**src/rtl/imem_fetch_ctrl_if.sv**
```systemverilog
// Fetch, loader and byte-memory signals shared between the fetch controller,
// the PC/fetch stage, the program loader and the instruction memory.
interface imem_fetch_ctrl_if #(
   parameter int WAD        = 16,
   parameter int WD         = 8,
   parameter int DATA_WIDTH = 32
);
   logic                  fetch_req;
   logic [DATA_WIDTH-1:0] fetch_addr;
   logic                  fetch_ready;
   logic [DATA_WIDTH-1:0] instr;
   logic                  instr_valid;

   logic                  load_valid;
   logic [WAD-1:0]        load_addr;
   logic [WD-1:0]         load_data;
   logic                  load_ready;

   logic [WAD-1:0]        mem_addr;
   logic                  mem_we;
   logic [WD-1:0]         mem_wdata;
   logic [WD-1:0]         mem_rdata;

   modport slave (
      input  fetch_req, fetch_addr, load_valid, load_addr, load_data, mem_rdata,
      output fetch_ready, instr, instr_valid, load_ready, mem_addr, mem_we, mem_wdata
   );

   modport master (
      output fetch_req, fetch_addr, load_valid, load_addr, load_data, mem_rdata,
      input  fetch_ready, instr, instr_valid, load_ready, mem_addr, mem_we, mem_wdata
   );
endinterface

```
**src/rtl/imem_fetch_ctrl.sv**
```systemverilog
// Serialises a 32-bit instruction fetch into four byte reads (MSB first) and
// arbitrates the single memory port between fetch and the program loader.
module imem_fetch_ctrl #(
   parameter int WAD        = 16,
   parameter int WD         = 8,
   parameter int DATA_WIDTH = 32
) (
   input  logic               clk,
   input  logic               rst,
   imem_fetch_ctrl_if.slave   bus
);
   typedef enum logic [1:0] {IDLE, ISSUE, DRAIN} state_t;

   localparam logic GRANT_LOAD  = 1'b0;
   localparam logic GRANT_FETCH = 1'b1;

   state_t                state_reg;
   logic [1:0]            cnt_reg;
   logic [WAD-1:0]        base_reg;
   logic [DATA_WIDTH-1:0] shreg_reg;
   logic [DATA_WIDTH-1:0] instr_reg;
   logic                  instr_valid_reg;
   logic                  last_grant_reg;

   logic                  grant_fetch;
   logic                  grant_load;
   logic                  unused_addr_bits;

   assign unused_addr_bits = ^bus.fetch_addr[DATA_WIDTH-1:WAD];

   // Ties go to whichever side was not granted most recently.
   always_comb begin
      grant_fetch = 1'b0;
      grant_load  = 1'b0;
      if (state_reg == IDLE && !rst) begin
         if (bus.fetch_req && (!bus.load_valid || last_grant_reg == GRANT_LOAD))
            grant_fetch = 1'b1;
         else if (bus.load_valid)
            grant_load = 1'b1;
      end
   end

   always_comb begin
      bus.mem_addr  = '0;
      bus.mem_we    = 1'b0;
      bus.mem_wdata = '0;
      if (grant_load) begin
         bus.mem_addr  = bus.load_addr;
         bus.mem_we    = 1'b1;
         bus.mem_wdata = bus.load_data;
      end else if (state_reg == ISSUE) begin
         bus.mem_addr = base_reg + WAD'(cnt_reg);
      end
   end

   assign bus.fetch_ready = grant_fetch;
   assign bus.load_ready  = grant_load;
   assign bus.instr       = instr_reg;
   assign bus.instr_valid = instr_valid_reg;

   always_ff @(posedge clk or posedge rst) begin
      if (rst) begin
         state_reg       <= IDLE;
         cnt_reg         <= 2'd0;
         base_reg        <= '0;
         shreg_reg       <= '0;
         instr_reg       <= '0;
         instr_valid_reg <= 1'b0;
         last_grant_reg  <= GRANT_LOAD;
      end else begin
         instr_valid_reg <= 1'b0;
         case (state_reg)
            IDLE: begin
               if (grant_fetch) begin
                  base_reg       <= bus.fetch_addr[WAD-1:0];
                  cnt_reg        <= 2'd0;
                  state_reg      <= ISSUE;
                  last_grant_reg <= GRANT_FETCH;
               end else if (grant_load) begin
                  last_grant_reg <= GRANT_LOAD;
               end
            end
            ISSUE: begin
               // Read data lags its address by one cycle, so cnt=0 has nothing to capture.
               if (cnt_reg != 2'd0)
                  shreg_reg <= {shreg_reg[DATA_WIDTH-WD-1:0], bus.mem_rdata};
               cnt_reg <= cnt_reg + 2'd1;
               if (cnt_reg == 2'd3)
                  state_reg <= DRAIN;
            end
            DRAIN: begin
               instr_reg       <= {shreg_reg[DATA_WIDTH-WD-1:0], bus.mem_rdata};
               instr_valid_reg <= 1'b1;
               state_reg       <= IDLE;
            end
            default: state_reg <= IDLE;
         endcase
      end
   end
endmodule

```
**src/flat_wrapper.sv**
```systemverilog
// flat-port wrapper written by rule: the top's interface ports become plain ports
module imem_fetch_ctrl_flat 
#(
   parameter int WAD        = 16,
   parameter int WD         = 8,
   parameter int DATA_WIDTH = 32
)
  (clk, rst, bus_fetch_req, bus_fetch_addr, bus_load_valid, bus_load_addr, bus_load_data, bus_mem_rdata, bus_fetch_ready, bus_instr, bus_instr_valid, bus_load_ready, bus_mem_addr, bus_mem_we, bus_mem_wdata);
  imem_fetch_ctrl_if #(.WAD(WAD), .WD(WD), .DATA_WIDTH(DATA_WIDTH)) bus_i ();
  input  logic clk;
  input  logic rst;
  input wire logic [$bits(bus_i.fetch_req)-1:0] bus_fetch_req;
  input wire logic [$bits(bus_i.fetch_addr)-1:0] bus_fetch_addr;
  input wire logic [$bits(bus_i.load_valid)-1:0] bus_load_valid;
  input wire logic [$bits(bus_i.load_addr)-1:0] bus_load_addr;
  input wire logic [$bits(bus_i.load_data)-1:0] bus_load_data;
  input wire logic [$bits(bus_i.mem_rdata)-1:0] bus_mem_rdata;
  output wire logic [$bits(bus_i.fetch_ready)-1:0] bus_fetch_ready;
  output wire logic [$bits(bus_i.instr)-1:0] bus_instr;
  output wire logic [$bits(bus_i.instr_valid)-1:0] bus_instr_valid;
  output wire logic [$bits(bus_i.load_ready)-1:0] bus_load_ready;
  output wire logic [$bits(bus_i.mem_addr)-1:0] bus_mem_addr;
  output wire logic [$bits(bus_i.mem_we)-1:0] bus_mem_we;
  output wire logic [$bits(bus_i.mem_wdata)-1:0] bus_mem_wdata;
  assign bus_i.fetch_req = bus_fetch_req;
  assign bus_i.fetch_addr = bus_fetch_addr;
  assign bus_i.load_valid = bus_load_valid;
  assign bus_i.load_addr = bus_load_addr;
  assign bus_i.load_data = bus_load_data;
  assign bus_i.mem_rdata = bus_mem_rdata;
  assign bus_fetch_ready = bus_i.fetch_ready;
  assign bus_instr = bus_i.instr;
  assign bus_instr_valid = bus_i.instr_valid;
  assign bus_load_ready = bus_i.load_ready;
  assign bus_mem_addr = bus_i.mem_addr;
  assign bus_mem_we = bus_i.mem_we;
  assign bus_mem_wdata = bus_i.mem_wdata;
  imem_fetch_ctrl #(.WAD(WAD), .WD(WD), .DATA_WIDTH(DATA_WIDTH)) u_core (.clk(clk), .rst(rst), .bus(bus_i));
endmodule
```
**config.mk**
```make
export PLATFORM = ihp-sg13g2
export DESIGN_NAME = imem_fetch_ctrl_flat
export DESIGN_NICKNAME = d
export VERILOG_FILES = /design/src/rtl/imem_fetch_ctrl_if.sv /design/src/rtl/imem_fetch_ctrl.sv /design/src/flat_wrapper.sv
export SDC_FILE = /design/constraint.sdc
export NUM_CORES = 1
export LEC_CHECK = 0
export ABC_CLOCK_PERIOD_IN_PS = 2200
export BUFFER_PORTS_ARGS = -buffer_cell sg13g2_buf_2
export CORE_ASPECT_RATIO = 1.75
export CORE_MARGIN = 20
export CORE_UTILIZATION = 40
export CTS_CLUSTER_DIAMETER = 40
export DETAILED_ROUTE_END_ITERATION = 12
export PLACE_DENSITY = 0.65
export SLEW_MARGIN = 15
export SYNTH_ARGS = -nofsm -noshare
export SYNTH_HDL_FRONTEND = slang
export SYNTH_SLANG_ARGS = --single-unit
```
**constraint.sdc**
```tcl
create_clock -name clk -period 2.2 [get_ports clk]
set_input_delay 0.44 -clock clk [delete_from_list [all_inputs] [get_ports clk]]
set_output_delay 0.44 -clock clk [all_outputs]
set_load 0.01 [all_outputs]
```
======== Word level (Yosys, flattened, before mapping) ========
Cells that the tools add are included.
storage, ports and cells
  register bits ........................... 78
  input bits .............................. 68
  word-level logic and storage cells ...... 46
cells by class
  $add $sub $neg .......................... 2
  equality and inequality tests ........... 5
  mux-type cells .......................... 17
  bitwise logic cells ..................... 1
  reductions and logical operators ........ 14
operators with widths
  operator             number
  $mux 16              2
  $add 16x2->16        1
  $reduce_and 2->1     5
  $mux 1               9
  $mux 8               1
  $pmux 2 s2           2
  $mux 2               3
  $reduce_bool 2->1    3
  $eq 2x2->1 const B   2
  $ne 2x2->1 const B   2
  $add 2x1->2 const B  1
  $eq 2x1->1 const B   1
  $logic_and 1x1->1    2
  $logic_not 1->1      2
  $logic_not 2->1      1
  $logic_or 1x1->1     1
  $not 1->1            1

======== Longest topological paths before layout ========
  depth in word-level cells ............... 7
  gate-level depth with buffers ........... 6
  mapped depth without buffers ............ 4

======== Worst setup path before layout ========
Ideal clock, no wire load.
  path type ............................... input -> output
  start point ............................. in rst
  end point ............................... out bus_mem_addr[2]
  arrival ................................. 1027 ps
  slack ................................... 733 ps
  stages .................................. 6
  path through ............................ nor3_2 > and3_1 > buf_4 > buf_4 > nand2_1 > o21ai_1
on the way
  longest elaborated chain between the ends .. 4
RTL lines
  element                   RTL line               RTL
  start, declared           flat_wrapper.sv:11     input logic rst;
  $logic_not 1->1           imem_fetch_ctrl.sv:35  if (state_reg == IDLE && !rst) begin
  $logic_and 1x1->1         imem_fetch_ctrl.sv:35
  $mux 1                    imem_fetch_ctrl.sv:35
  named net bus_load_ready  flat_wrapper.sv:21     output wire logic [$bits(bus_i.load_ready)-1:0] bus_load_ready;
  $mux 16                   imem_fetch_ctrl.sv:47  if (grant_load) begin
  end, declared             flat_wrapper.sv:22     output wire logic [$bits(bus_i.mem_addr)-1:0] bus_mem_addr;
The timed path passes the listed nets, and every way through them passes these cells.

======== Worst setup path in the final report ========
  start point ............................. reg u_core.cnt_reg[0]
  end point ............................... out bus_mem_addr[7]
on the way
  longest elaborated chain between the ends .. 3
RTL lines
  element                 RTL line               RTL
  start, declared         imem_fetch_ctrl.sv:18  logic [1:0] cnt_reg;
  start signal, assigned  imem_fetch_ctrl.sv:87  cnt_reg <= cnt_reg + 2'd1;
  $add 16x2->16           imem_fetch_ctrl.sv:52  bus.mem_addr = base_reg + WAD'(cnt_reg);
  $mux 16                 imem_fetch_ctrl.sv:51  end else if (state_reg == ISSUE) begin
  $mux 16                 imem_fetch_ctrl.sv:47
No other way between the ends.

==> results.sh <==
export IMPL_rrSetupSlack_ns=0.86
export IMPL_ioPinCount=128
export IMPL_vias=2709
export IMPL_first_pass_iters=4
export IMPL_intPower_mw=4.97
export IMPL_worst_path_stages=7
export IMPL_syn_area_per_cell_sq_um=21.6
export IMPL_vdd_ir_drop_worst_mv=5.53
export IMPL_hpwl_mm=10.9
export IMPL_clockRootBuffer="buf_8"
export IMPL_cts_tree="done"
export IMPL_antenna_found_initial=0
export IMPL_yosysTopAreaCell="dfrbpq_1"
export IMPL_gr_total_overflow=0
export IMPL_clkSinkCount=78
export IMPL_start_util_pct=41.5
export IMPL_layout_common_cells="114 x buf_2, 78 x dfrbpq_1, 72 x mux2_1"
export IMPL_insertedDiodeCount=0
export IMPL_critPathKind="flip-flop to primary output"
export IMPL_grt_pass1_vias=2896
export IMPL_n_tap_cell=0
export IMPL_max_freq_mhz=516
export IMPL_clkLatencyLatePin_ns=0.29
export IMPL_critPathSlowestCell="dfrbpq_1"
export IMPL_p_leak_nw=556
export IMPL_worst_setup_path_start_kind="flip-flop"
export IMPL_maxCapViolCount=0
export IMPL_setup_worst_path_start="u_core.cnt_reg[0]"
export IMPL_dr_wl_metal4_um=142
export IMPL_finalPower_mw=6.55
export IMPL_groute_usage_overall_pct=6.42
export IMPL_hp_class="flip-flop to flip-flop"
export IMPL_pwr_share_comb_pct=27.3
export IMPL_post_route_period_util_pct=88.0
export IMPL_hold_viol=0
export IMPL_layout_commonest_cell="buf_2"
export IMPL_power_density_mw_per_mm2=768
export IMPL_grt_pass1_wl_mm=20.6
export IMPL_cts_buffer_depth=2
export IMPL_gp_congestion=0.617
export IMPL_synth_comb_area_leader="multiplexers"
export IMPL_power_switching_mw=1.58
export IMPL_ff2ff_path_depth=4
export IMPL_dieHeight_um=212
export IMPL_wl_metal2_mm=7.15
export IMPL_largest_register_ffs=32
export IMPL_synth_xor_xnor_area_share_pct=0.860
export IMPL_wl_mm=13.4
export IMPL_drive_gt1_share_pct=29.1
export IMPL_die_area_sq_mm=0.0293
export IMPL_ctsHoldBuffers=0
export IMPL_holdPathStages=2
export IMPL_cts_htree_levels=4
export IMPL_vias_per_cell=5.89
export IMPL_synth_area_leaders="dfrbpq_1 57%, mux2_1 19%, nand3_1 3.2%, and2_1 2.8%, o21ai_1 2.3%"
export IMPL_yosys_area_top_type_share_pct=56.6
export IMPL_grt_max_degree=17
export IMPL_r2r_end="u_core.shreg_reg[7]"
export IMPL_setup_tns_ns=0
export IMPL_yosysSeqAreaShare_pct=56.6
export IMPL_row_count=44
export IMPL_finalCriticalPeriod_ns=1.94
export IMPL_worstMarginPinSlew_ns=0.471
export IMPL_drv_slew=0
export IMPL_syn_nets=380
export IMPL_ctsResizeCount=0
export IMPL_rsz0062_at_grt="no"
export IMPL_crit_end="bus_mem_addr[7]"
export IMPL_crit_fanout=8
export IMPL_min_delay_start="u_core.last_grant_reg"
export IMPL_cp_common_cell="buf_2"
export IMPL_clkTransAtPathRegs_ns=0.03
export IMPL_drc=0
export IMPL_p_seq_share_pct=49.3
export IMPL_nFillCells=873
export IMPL_dr_max_layer_used="Metal4"
export IMPL_end_kind="primary output"
export IMPL_yosys_area_share_simple_pct=13.5
export IMPL_drtIter0Drc=95
export IMPL_worstPathRequired_ns=1.76
export IMPL_synth_distinct_cells=30
export IMPL_cp_top_family="simple AND/OR/NAND/NOR gates"
export IMPL_area_growth_pct=26.3
export IMPL_synth_area_mux_share_pct=19.4
export IMPL_cp_arrival_ns=1.50
export IMPL_synth_ff_latch_count=78
export IMPL_crit_chain="and3_1 -> o21ai_1 -> buf_1 -> buf_2 -> or4_2 -> nand3_1 -> buf_2"
export IMPL_ant_nets=0
export IMPL_cts_buffers=17
export IMPL_die_width_um=138
export IMPL_cts_setup_buffers=0
export IMPL_whs_ns=0.302
export IMPL_relSlewSlack_pct=81.2
export IMPL_core_area_sq_mm=0.0163
export IMPL_reg2reg_from="u_core.state_reg[1]"
export IMPL_yosysWarningCount=1
export IMPL_setup_viol=0
export IMPL_p_sw_share_pct=24.1
export IMPL_crit_buf_inv=3
export IMPL_status="finished, violations left"
export IMPL_skew_ns=0.00615
export IMPL_drv_fanout=1
export IMPL_wl_per_cell_um=29.2
export IMPL_power_frac_clock_pct=23.4
export IMPL_route_metal3_wl_mm=6.13
export IMPL_synth_compound_area_share_pct=4.75
export IMPL_violations="max-fanout violations"
export IMPL_nets=528
export IMPL_synth_area_sq_mm=0.00675
export IMPL_numPortBuffers=111
export IMPL_max_stage_delay_ns=0.26
export IMPL_post_synth_inst_count=312
-- routing by layer --
metal,vias up,GRT usage (%)
Metal5,-,0
Metal4,0,0
Metal3,32,10.2
Metal2,1214,16.3
Metal1,1463,-
-- stage by stage --
stage | instances | setup slack (ns) | utilization (%) | cell area (sq um)
after floorplan | 312 | 0.198 | - | 6750
after global placement | 441 | 0.448 | 47.7 | 7770
after detailed placement | 441 | 0.413 | 47.7 | 7770
after CTS | 460 | 0.247 | 52.4 | 8530
after global routing | 460 | 0.120 | 52.4 | 8530
final | 460 | 0.264 | 52.4 | 8530
-- worst min-delay path by stage --
stage / endpoint / slack, ns
finish: u_core.last_grant_reg / 0.30
global route: u_core.bus.instr[31] / 0.31
CTS: u_core.last_grant_reg / 0.31
detailed placement: u_core.last_grant_reg / 0.30
global placement: u_core.last_grant_reg / 0.28
floorplan: u_core.last_grant_reg / 0.27
-- cells in the mapped netlist --
library cell / count
a22oi_1: 7
buf_1: 5
nor2b_1: 5
and2_1: 21
nor3_2: 1
nand2_1: 12
inv_1: 9
nand2b_1: 4
nand3b_1: 1
xor2_1: 2
and3_1: 2
nor3_1: 4
nand3_1: 24
o21ai_1: 17
buf_4: 7
and4_1: 2
xnor2_1: 2
a21o_1: 2
nand4_1: 5
a21oi_2: 1
nor4_1: 1
buf_2: 6
nor2_1: 6
a21oi_1: 4
or4_1: 6
a221oi_1: 1
dfrbpq_1: 78
buf_8: 4
mux2_1: 72
or4_2: 1
-- power by group through the flow --
| stage | registers [mW] | clock network (mW) | logic (mW) |
|---|---|---|---|
| 3_3_place_gp | 3.23 | 0 | 1.77 |
| 3_5_place_dp | 3.25 | 0 | 1.80 |
| 5_1_grt | 3.31 | 1.60 | 1.97 |
| 2_1_floorplan | 3.22 | 0 | 1.19 |
| 6_report | 3.22 | 1.53 | 1.79 |
| 4_1_cts | 3.24 | 1.56 | 1.82 |
-- logic make-up (layout without fill, tap and decap cells) --
logic type / Yosys count / after routing
AOI/OAI and AO/OA: 32 / 32
muxes: 72 / 72
buffers and inverters: 31 / 179
DFF: 78 / 78
xor gates and xnor gates: 4 / 4
and+or+nand+nor: 95 / 95
-- tightest hold or removal path, cell delays in order, from the launching register on --
cell and delay (ns):
dfrbpq_1 0.18, a21oi_1 0.05, a21oi_1 0.03
-- area by class of cell --
type	instances	area [sq um]	area share, %
inverter	9	49.0	0.574
clock inverter	2	10.9	0.128
timing repair buffer	151	1300	15.3
sequential	78	3820	44.8
multi-input combinational	203	2590	30.4
clock buffer	17	749	8.79
Note: power is estimated with default switching activity, not from simulation.
